[src/rtl/mem_arb_pkg.sv]
// rtl/mem_arb_pkg.sv - shared widths, lock states and port id type for mem_arbiter
package mem_arb_pkg;
   localparam int ADDR_W = 8;
   localparam int DATA_W = 8;

   typedef enum logic [1:0] {
      UNLOCKED = 2'd0,
      LOCKED0  = 2'd1,
      LOCKED1  = 2'd2
   } lock_state_t;

   typedef logic port_id_t;
endpackage

[src/rtl/rr_grant2.sv]
// rtl/rr_grant2.sv - combinational two-way round-robin chooser with lock override
module rr_grant2 import mem_arb_pkg::*; (
   input  logic        valid0,
   input  logic        valid1,
   input  port_id_t    prio,
   input  lock_state_t lock_state,
   output logic [1:0]  grant
);
   always_comb begin
      grant = 2'b00;
      case (lock_state)
         LOCKED0: grant[0] = valid0;
         LOCKED1: grant[1] = valid1;
         default: begin
            if (valid0 && valid1)
               grant = prio ? 2'b10 : 2'b01;
            else
               grant = {valid1, valid0};
         end
      endcase
   end
endmodule

[src/rtl/mem_arbiter.sv]
// rtl/mem_arbiter.sv - two-port round-robin memory arbiter with bus lock and 1-cycle read responses
// Optional write protection of the top address range is enabled by defining MEM_WP_EN.
module mem_arbiter #(
   parameter int ADDR_W = mem_arb_pkg::ADDR_W,
   parameter int DATA_W = mem_arb_pkg::DATA_W
`ifdef MEM_WP_EN
   ,
   parameter logic [ADDR_W-1:0] WP_BASE = 8'hC0
`endif
) (
   input  logic              clk,
   input  logic              rst_n,
   input  logic              req0_valid,
   output logic              req0_ready,
   input  logic              req0_we,
   input  logic              req0_lock,
   input  logic [ADDR_W-1:0] req0_addr,
   input  logic [DATA_W-1:0] req0_wdata,
   output logic              rsp0_valid,
   output logic [DATA_W-1:0] rsp0_rdata,
   input  logic              req1_valid,
   output logic              req1_ready,
   input  logic              req1_we,
   input  logic              req1_lock,
   input  logic [ADDR_W-1:0] req1_addr,
   input  logic [DATA_W-1:0] req1_wdata,
   output logic              rsp1_valid,
   output logic [DATA_W-1:0] rsp1_rdata,
   output logic [ADDR_W-1:0] mem_addr,
   output logic [DATA_W-1:0] mem_in,
   output logic              memory_w_en,
   output logic              memory_r_en,
   input  logic [DATA_W-1:0] mem_out,
   output logic              locked,
   output logic              wp_err
);
   import mem_arb_pkg::*;

   lock_state_t lock_state;
   port_id_t    prio;
   logic [1:0]  grant;
   port_id_t    sel;
   logic        xfer;
   logic        sel_we;
   logic        sel_lock;
   logic        wp_hit;

   rr_grant2 u_rr (
      .valid0     (req0_valid),
      .valid1     (req1_valid),
      .prio       (prio),
      .lock_state (lock_state),
      .grant      (grant)
   );

   assign req0_ready = grant[0];
   assign req1_ready = grant[1];
   assign xfer       = |grant;
   assign sel        = grant[1];

   // With no grant sel is 0, so the memory sees port 0's address and data.
   assign mem_addr = sel ? req1_addr  : req0_addr;
   assign mem_in   = sel ? req1_wdata : req0_wdata;
   assign sel_we   = sel ? req1_we    : req0_we;
   assign sel_lock = sel ? req1_lock  : req0_lock;

`ifdef MEM_WP_EN
   assign wp_hit = xfer && sel_we && (mem_addr >= WP_BASE);

   logic wp_err_q;
   always_ff @(posedge clk or negedge rst_n) begin
      if (!rst_n)
         wp_err_q <= 1'b0;
      else
         wp_err_q <= wp_hit;
   end
   assign wp_err = wp_err_q;
`else
   assign wp_hit = 1'b0;
   assign wp_err = 1'b0;
`endif

   assign memory_w_en = xfer && sel_we && !wp_hit;
   assign memory_r_en = xfer && !sel_we;

   // prio holds the port preferred on contention: the one not granted last.
   always_ff @(posedge clk or negedge rst_n) begin
      if (!rst_n) begin
         lock_state <= UNLOCKED;
         locked     <= 1'b0;
         prio       <= 1'b0;
         rsp0_valid <= 1'b0;
         rsp1_valid <= 1'b0;
      end else begin
         rsp0_valid <= grant[0] && !req0_we;
         rsp1_valid <= grant[1] && !req1_we;
         if (xfer) begin
            prio <= ~sel;
            case (lock_state)
               UNLOCKED: begin
                  if (sel_lock) begin
                     lock_state <= sel ? LOCKED1 : LOCKED0;
                     locked     <= 1'b1;
                  end
               end
               default: begin
                  if (!sel_lock) begin
                     lock_state <= UNLOCKED;
                     locked     <= 1'b0;
                  end
               end
            endcase
         end
      end
   end

   assign rsp0_rdata = rsp0_valid ? mem_out : '0;
   assign rsp1_rdata = rsp1_valid ? mem_out : '0;
endmodule

[config.mk]
export PLATFORM = asap7
export DESIGN_NAME = mem_arbiter
export DESIGN_NICKNAME = d
export VERILOG_FILES = /design/src/rtl/mem_arb_pkg.sv /design/src/rtl/rr_grant2.sv /design/src/rtl/mem_arbiter.sv
export SDC_FILE = /design/constraint.sdc
export NUM_CORES = 1
export LEC_CHECK = 0
export BUFFER_PORTS_ARGS = -buffer_cell BUFx3_ASAP7_75t_R
export CAP_MARGIN = 10
export CELL_PAD_IN_SITES_DETAIL_PLACEMENT = 0
export CELL_PAD_IN_SITES_GLOBAL_PLACEMENT = 1
export CORE_MARGIN = 2
export CORE_UTILIZATION = 29
export CORNER = WC
export CTS_BUF_LIST = BUFx4_ASAP7_75t_R
export CTS_CLUSTER_SIZE = 10
export DETAILED_ROUTE_END_ITERATION = 10
export GPL_TIMING_DRIVEN = 0
export PLACE_DENSITY = 0.95
export REMOVE_ABC_BUFFERS = 1
export SYNTH_ARGS = -nofsm -noshare
export SYNTH_HDL_FRONTEND = slang
export SYNTH_SLANG_ARGS = --single-unit
export TNS_END_PERCENT = 20
[constraint.sdc]
# times in ps, capacitances in fF
create_clock -name clk -period 830 [get_ports clk]
set_input_delay 207.5 -clock clk [delete_from_list [all_inputs] [get_ports clk]]
set_output_delay 207.5 -clock clk [all_outputs]
set_load 1 [all_outputs]
# == After elaboration in Yosys (flattened, before gate mapping) ==
# Cells that the tools add are included.
# classes
n_eq_ne,4
n_mux,17
bitwise_logic,1
n_reduce_logical,11
# ops
op,count
$mux 8,4
$mux 2,6
$logic_and 1x1->1,5
$mux 1,5
$pmux 1 s2,2
$logic_not 1->1,3
$reduce_and 3->1,1
$eq 2x1->1 const B,1
$eq 2x2->1 const B,1
$logic_not 2->1,1
$ne 2x1->1 const B,1
$ne 2x2->1 const B,1
$reduce_or 2->1,1
$not 1->1,1
# word_totals
out_inout_bits,40
regBits,6
wordCells,38
input_bits,48

# == Depth between registers and ports, before layout ==
# Gate-level depths: netlist of run 1.
# logic_depth
ltp_word,6
depth_mapped,8
mapped_depth_nobuf,5

# == Modules after synthesis ==
# From an unflattened synthesis of run 1, not the netlist that was laid out.
# unflattened
cells_unflattened,97
area_unflattened_um2,10.046
# modules_own_cells
module,cells_each,seq_area_each_um2,area_per_inst_um2,instances
mem_arbiter,88,2.274,9.244,1
rr_grant2,9,0.000,0.802,1

# == Least setup slack after synthesis of run 1 ==
# Ideal clock, no wire load.
# synth_path
path_type,in2out
startpoint,in req0_valid
endpoint,out memory_w_en
n_path_buf,3
path_slack_ps,171.7
required_ps,622.5
arrival_time_ps,450.8
cell_stages,8
path_cell_list,BUFx4f > NAND3x2 > AO21x1 > BUFx6f > NAND2x2 > BUFx6f > AO21x2 > AND2x4
# synth_via
elab_chain_len,5
elab_cells_between_ends,7
classes_between,4 x mux; 3 x reduce/logical
# synth_rtl
item,line,rtl
"start, declared",mem_arbiter.sv:13,"input logic req0_valid,"
$logic_and 1x1->1,rr_grant2.sv:15,if (valid0 && valid1)
$mux 2,rr_grant2.sv:15,
$pmux 1 s2,rr_grant2.sv:11,case (lock_state)
$reduce_or 2->1 / $mux 1 (equally long branches),"mem_arbiter.sv:58, mem_arbiter.sv:64",
$logic_and 1x1->1 (*),mem_arbiter.sv:83,assign memory_w_en = xfer && sel_we && !wp_hit;
"end, declared",mem_arbiter.sv:31,"output logic memory_w_en,"
# Every way passes the cells marked *; elsewhere a longest branch is shown, timed or not.

# == Final worst setup path of run 1 ==
# layout_path
startpoint,reg lock_state[1]
endpoint,out memory_w_en
# layout_via
elab_chain_len,4
elab_cells_between_ends,7
classes_between,2 x eq/ne; 3 x mux; 2 x reduce/logical
# layout_rtl
item,line,rtl
"start, declared",mem_arbiter.sv:39,lock_state_t lock_state;
"start signal, assigned",mem_arbiter.sv:102,lock_state <= sel ? LOCKED1 : LOCKED0;
$eq 2x2->1 / $eq 2x1->1 (equally long branches),rr_grant2.sv:11,
$pmux 1 s2,rr_grant2.sv:11,
$reduce_or 2->1 / $mux 1 (equally long branches),"mem_arbiter.sv:58, mem_arbiter.sv:64",
$logic_and 1x1->1 (*),mem_arbiter.sv:83,
# Marked as above.

==> results of run 1 <==
[routing by layer]
layer / GRT usage (%) / vias to the layer above
M5: 1.23 / 0
M1: - / 538
M2: 8.60 / 599
M3: 6.85 / 110
M6: 0 / 0
M7: 0 / -
M4: 6.78 / 23
[report_power, final]
group	internal, W	total [W]	switching (W)
clock	0.00000504	0.00000739	0.00000235
combinational	0.0000341	0.0000599	0.0000256
sequential	0.0000102	0.0000159	0.00000577
[flip-flops by register name (all words and copies together) (netlist names)]
| register | flops |
|---|---|
| rsp0_valid | 1 |
| locked | 1 |
| rsp1_valid | 1 |
| prio | 1 |
| lock_state | 2 |
[cell usage after synthesis, types with 2 or more instances]
library cell	instances
NAND2x1	6
DFFASRHQNx1	6
BUFx6f	2
INVx1	8
BUFx3	3
BUFx2	5
AND2x2	18
OA21x2	6
BUFx4f	2
OAI21x1	3
AND3x1	20
AO21x1	19
[worst paths after layout]
| check | end | slack, ps | cells after the start | start |
|---|---|---|---|---|
| max in group asynchronous | rsp1_valid | 683 | 1 | rst_n |
| worst min register to register | locked | 89 | 1 | locked |
| min in group asynchronous | lock_state[0] | 134 | 1 | rst_n |
| worst max-delay path | memory_w_en | 69 | 6 | lock_state[1] |
| worst min-delay path | locked | 89 | 1 | locked |
| worst max register to register | lock_state[0] | 381 | 4 | lock_state[1] |
[layout make-up]
type                    count  area (um2)  area share, %
inverters                   8       0.350           1.71
well taps                  46        1.34           6.56
multi-input cells          86        8.35           40.8
tie cells                   7       0.306           1.50
clock buffers               3       0.306           1.50
flip-flops and latches      6        2.27           11.1
repair buffers             86        7.52           36.8
[cells by family after synthesis]
group	share of synthesized area (%)
other	0.702
adders and majority gates	1.05
buffers and inverters	14.2
AOI/OAI and AO/OA	27.0
DFF	18.2
and+or+nand+nor	38.8
[critical path, stage by stage, from the launching register on]
cell         delay, ps
DFFASRHQNx1        148
NAND3x2             61
AO21x2              83
NAND2x2             68
AO21x2              65
AND2x4              32
BUFx3               26
[metrics by stage]
step                      std cells  hold slack, ps  setup slack, ps  area (um2)
final                           242            89.0             68.6        20.5
after global routing            242            91.6             51.6        20.5
after CTS                       242            89.7             9.34        20.4
after detailed placement        239            89.5             10.1        20.1
after global placement          239            88.2             5.82        20.1
after floorplan                 107            85.1              127        11.3
==> flow_summary.ini, run 1 <==
[timing]
min_period_ps = 761
clock.fmax_ghz = 1.31
setup_viol = 0
setup_tns_ps = 0
worst_pin_slew_ps = 158
grt_setup_unrepaired = no
slew_headroom_pct = 50.5
slew_viol_final = 0
fin_crit_sh_pct = 91.7
hold_violations = 0
finClkSkew_ps = 1.93

[floorplanning]
start_util_pct = 31.0
coreArea_um2 = 40.2
die_y_um = 10.6
dieWidth_um = 10.6
die_area_um2 = 111
num_rows = 23
ioPinCount = 88

[global_route]
grt_pass1_wl_um = 665
grt_max_degree = 27
grt_pass1_vias = 1279
grt_overflow = 0
grt.total_usage_pct = 4.66

[layout]
nFillCells = 225
nets = 246
antenna_cells = 0
mostFrequentLayoutCells = BUFx3, AND3x1, AND2x2, AO21x1, INVx1
drive_gt1_share_pct = 62.2
final_common_cell = BUFx3
syn2layout_area_growth_pct = 64.1
fin_util_pct = 50.8

[synthesis]
synth_top_cell_area_share_pct = 18.2
ys_warn_count = 1
syn_avg_cell_area_um2 = 0.108
synth.area.top_cells = DFFASRHQNx1, AND3x1, AO21x1
synth_cells = 115
yosysTopAreaCell = DFFASRHQNx1
yosysSeqAreaShare_pct = 18.2
syn_area_um2 = 12.5
synth.distinct_cells = 29
ys_ff_latch = 6
ys.flop_type = DFFASRHQNx1
postSynth.asyncResetShare_pct = 100

[detailed_routing]
routed-wl-m3_um = 143
post_drt_wl_per_cell_um = 1.83
drcViolationCount = 0
first_pass_iters = 4
ant_nets = 0
drt-initial-drc-count = 6
vias_per_cell = 5.25
wl_um = 442
m4RoutedLength_um = 115
top_layer_used = M5
m2_length_um = 161
vias = 1270

[setup_path]
path_max_fanout = 20
endpoint_kind = primary output
critPathRequiredTime_ps = 623
start_kind = flop
path_class = flop to primary output
arrival_ps = 554

[cts]
clk_latency_ps = 64
cts-buffers-inserted = 3
cts_tree = built
path_clk_slew_ps = 18
cts_hold_buf = 0
cts_max_path_buffers = 2
postCtsSetupBuffers = 0
clock-sinks = 6
cts-resized-gates = 0
htreeDepth = 1
cts_root_buf = BUFx4

[power]
powerDensity_nw_per_um2 = 4070
vdd_drop_max_uv = 1020
p_leak_nw = 276
power_w = 0.0000833

[placed_design]
hpwl_um = 389
portBuffers = 86
gp_congestion = 0.530

[min_path]
min_path_type = flop to flop

[run_status]
status = finished clean

[run]
maxCapViolCount = 0
Power figures use the tool's default switching activity.
==> run 2, diff against run 1 <==
CORE_MARGIN = 2.5   (was 2)
==> flow_summary.ini, run 2 (synthesis results as in run 1) <==
[floorplanning]
die_area_um2 = 134
ioPinCount = 88
dieWidth_um = 11.6
coreArea_um2 = 40.2
start_util_pct = 31.0
die_y_um = 11.6
num_rows = 23

[global_route]
grt_max_degree = 27
grt_pass1_vias = 1274
grt_pass1_wl_um = 719
grt.total_usage_pct = 4.30
grt_overflow = 0

[layout]
final_common_cell = BUFx3
final_cells = 242
largest_reg_flops = 2
antenna_cells = 0
syn2layout_area_growth_pct = 64.1
nets = 246
fin_util_pct = 50.8
drive_gt1_share_pct = 62.2
nFillCells = 234
mostFrequentLayoutCells = BUFx3, AND3x1, AND2x2, AO21x1, INVx1
top_register = lock_state

[min_path]
hp-start = locked
min_path_type = flop to flop
hold_path_depth = 1
holdPathEnd = locked

[setup_path]
critPathRequiredTime_ps = 623
worst_r2r_endpoint = lock_state[0]
path_class = flop to primary output
cpPeakStageDelay_ps = 148
crit_buf_inv = 1
start_kind = flop
cpLargestDelayFamily = simple AND/OR/NAND/NOR gates
endpoint_kind = primary output
slowest_stage = DFFASRHQNx1
path_max_fanout = 20
cpMostUsedCell = AO21x2
arrival_ps = 554
rrSetupSlack_ps = 383
ff2ff_path_depth = 4
r2r-start = lock_state[1]
crit_chain = NAND3x2 -> AO21x2 -> NAND2x2 -> AO21x2 -> AND2x4 -> BUFx3

[placed_design]
hpwl_um = 436
gp_congestion = 0.502
place_inst = 239
portBuffers = 86

[detailed_routing]
drt-initial-drc-count = 23
vias_per_cell = 5.41
ant_nets = 0
post_drt_wl_per_cell_um = 2.01
vias = 1310
first_pass_iters = 4
drcViolationCount = 0
wl_um = 487

[timing]
worst_pin_slew_ps = 158
setup_viol = 0
setup_tns_ps = 0
hold_violations = 0
clock.fmax_ghz = 1.31
min_period_ps = 761
slew_viol_final = 0
finClkSkew_ps = 1.59
timing.hold.ws_ps = 92.1
grt_setup_unrepaired = no
slew_headroom_pct = 50.6
fin_crit_sh_pct = 91.7

[cts]
cts_tree = built
cts_hold_buf = 0
cts_max_path_buffers = 2
clk_latency_ps = 64
clock-sinks = 6
postCtsSetupBuffers = 0
cts-buffers-inserted = 3
htreeDepth = 1
cts_root_buf = BUFx4
path_clk_slew_ps = 17

[run]
maxCapViolCount = 0

[power]
vdd_drop_max_uv = 993
p_leak_nw = 276
powerDensity_nw_per_um2 = 4090

[run_status]
status = finished clean
-- run 2: metrics by stage --
step	setup slack (ps)	instance area, um2	power (W)
after floorplan	127	11.3	0.0000522
after global placement	8.06	20.1	0.0000769
after detailed placement	8.13	20.1	0.0000772
after CTS	5.19	20.4	0.0000846
after global routing	48.1	20.5	0.0000880
final	68.7	20.5	0.0000836
-- run 2: cell type report --
| class | count | area, um2 | share of cell area, % |
|---|---|---|---|
| Tap cell | 46 | 1.34 | 6.56 |
| Inverter | 8 | 0.350 | 1.71 |
| Sequential cell | 6 | 2.27 | 11.1 |
| Timing Repair Buffer | 86 | 7.52 | 36.8 |
| Multi-Input combinational cell | 86 | 8.35 | 40.8 |
| Clock buffer | 3 | 0.306 | 1.50 |
| Tie cell | 7 | 0.306 | 1.50 |
-- run 2: how the worst max path moves through the flow --
stage	start	end	slack, ps	depth (start not counted)
2_1_floorplan	req0_valid	memory_w_en	127	5
3_3_place_gp	req0_valid	memory_w_en	8	7
3_5_place_dp	req0_valid	memory_w_en	8	7
4_1_cts	lock_state[1]	memory_w_en	5	6
5_1_grt	lock_state[1]	memory_w_en	48	6
6_report	lock_state[1]	memory_w_en	69	6
-- run 2: repair_timing --
item | in CTS | in global routing
gates resized for setup | 0 | 1
endpoints found under the hold margin | 0 | 0
setup endpoints to repair | 0 | 2
-- run 2: power by group --
group | internal (W) | switching (W) | leakage, nW
Combinational | 0.0000341 | 0.0000259 | 257
Clock | 0.00000504 | 0.00000234 | 4.95
Sequential | 0.0000102 | 0.00000577 | 13.7
Total | 0.0000493 | 0.0000340 | 276
-- run 2: per-layer routing --
layer	vias up	wire (um)	global-route usage (%)	part of all wire [%]
M7	-	0	0	0
M6	0	0	0	0
M5	0	40	2.11	8.2
M4	25	153	7.69	31
M3	114	139	5.32	29
M2	633	153	7.05	31
M1	538	-	-	-
-- run 2: worst register-to-register path, stage delays in order, from the launching register on --
cell and delay (ps):
DFFASRHQNx1 147, AOI21x1 49, AO21x2 81, NAND2x2 82, AO32x1 59
==> run 3, diff against run 2 <==
CORE_MARGIN = 1.5   (was 2.5)
==> flow_summary.ini, run 3 (synthesis results as in run 1) <==
[run_status]
status = finished clean

[cts]
cts_tree = built
cts_max_path_buffers = 2
path_clk_slew_ps = 17
cts_root_buf = BUFx4
cts-buffers-inserted = 3
htreeDepth = 1
cts_hold_buf = 0
clk_latency_ps = 64
clock-sinks = 6

[min_path]
hp-start = locked
min_path_type = flop to flop
holdPathEnd = locked
hold_path_depth = 1

[detailed_routing]
ant_nets = 0
m4RoutedLength_um = 56
post_drt_wl_per_cell_um = 1.71
vias_per_cell = 5.44
vias = 1317
drcViolationCount = 0
m2_length_um = 145
drt-initial-drc-count = 33
routed-wl-m3_um = 162
first_pass_iters = 2
wl_um = 413

[setup_path]
ff2ff_path_depth = 4
worst_r2r_endpoint = lock_state[0]
critPathRequiredTime_ps = 623
rrSetupSlack_ps = 388
endpoint_kind = primary output
start_kind = flop
r2r-start = lock_state[1]
path_class = flop to primary output
path_max_fanout = 20
arrival_ps = 549

[global_route]
grt_pass1_vias = 1309
grt_max_degree = 27
grt_pass1_wl_um = 632
grt_overflow = 0
grt.total_usage_pct = 5.42

[layout]
mostFrequentLayoutCells = BUFx3, AND3x1, AND2x2, AO21x1, INVx1
top_register = lock_state
final_common_cell = BUFx3
fin_util_pct = 50.4
nets = 246
largest_reg_flops = 2
syn2layout_area_growth_pct = 64.1
antenna_cells = 0
drive_gt1_share_pct = 62.2

[power]
internal_power_w = 0.0000493
switching_share_pct = 40.2
p_leak_nw = 276
powerDensity_nw_per_um2 = 4050
vdd_drop_max_uv = 1040
pwr-share-seq_pct = 19.4
switchingPower_w = 0.0000333
power_frac_clock_pct = 8.7
comb_power_share_pct = 71.9
power_w = 0.0000829

[run]
maxCapViolCount = 0

[floorplanning]
die_area_um2 = 91.3
coreArea_um2 = 40.6
ioPinCount = 88
dieWidth_um = 9.56
start_util_pct = 30.7
die_y_um = 9.56
num_rows = 23

[timing]
setup_tns_ps = 0
setup_viol = 0
slew_headroom_pct = 50.2
hold_violations = 0
fin_crit_sh_pct = 91.1
finClkSkew_ps = 1.29
grt_setup_unrepaired = no
clock.fmax_ghz = 1.32
min_period_ps = 756
slew_viol_final = 0
worst_pin_slew_ps = 159

[placed_design]
hpwl_um = 361
gp_congestion = 0.499
portBuffers = 86
## run 3: cell counts in the layout (fill, tap and decap cells not counted)
No cell type changed its count.
## run 3: cell type report
class | count | area (um2)
multi-input cells | 86 | 8.35
repair buffers | 86 | 7.52
inverters | 8 | 0.350
fillers | 244 | 20.1
tie cells | 7 | 0.306
well taps | 46 | 1.34
clock buffers | 3 | 0.306
flip-flops and latches | 6 | 2.27
## run 3: worst max-delay path by stage
stage                   from           to  slack [ps]  depth (start not counted)
5_1_grt        lock_state[1]  memory_w_en          52                          6
3_3_place_gp      req0_valid  memory_w_en          13                          7
3_5_place_dp      req0_valid  memory_w_en          16                          7
2_1_floorplan     req0_valid  memory_w_en         127                          5
6_report       lock_state[1]  memory_w_en          74                          6
4_1_cts        lock_state[1]  memory_w_en          13                          6
## run 3: repair_timing
action | 4_1_cts | 5_1_grt
resized for setup | 0 | 1
setup buffers | 0 | 0
endpoints found under the setup margin | 0 | 1
## run 3: power by group through the flow
stage / Clock [W] / Combinational (W) / Sequential, W
global placement: 0 / 0.0000601 / 0.0000162
detailed placement: 0 / 0.0000603 / 0.0000162
finish: 0.00000723 / 0.0000596 / 0.0000161
floorplan: 0 / 0.0000369 / 0.0000154
CTS: 0.00000736 / 0.0000604 / 0.0000161
global route: 0.00000779 / 0.0000630 / 0.0000166
## run 3: through the flow
stage	cell area (um2)	hold slack, ps	worst slack (ps)	cells
finish	20.5	92.4	73.7	242
global route	20.5	95.7	51.9	242
CTS	20.4	92.9	13.1	242
detailed placement	20.1	92.6	15.7	239
global placement	20.1	91.9	13.4	239
floorplan	11.3	85.1	127	107
## run 3: critical path, stage by stage (launching register included)
cell,delay [ps]
DFFASRHQNx1,149
NAND3x2,61
AO21x2,84
NAND2x2,66
AO21x2,63
AND2x4,31
BUFx3,26
## run 3: layer usage
layer | share of wire (%) | GRT usage (%) | vias to the layer above
M7 | 0 | 0 | -
M6 | 0 | 0 | 0
M5 | 12 | 3.22 | 0
M4 | 14 | 3.51 | 48
M3 | 39 | 9.49 | 113
M2 | 35 | 10.7 | 618
M1 | - | - | 538
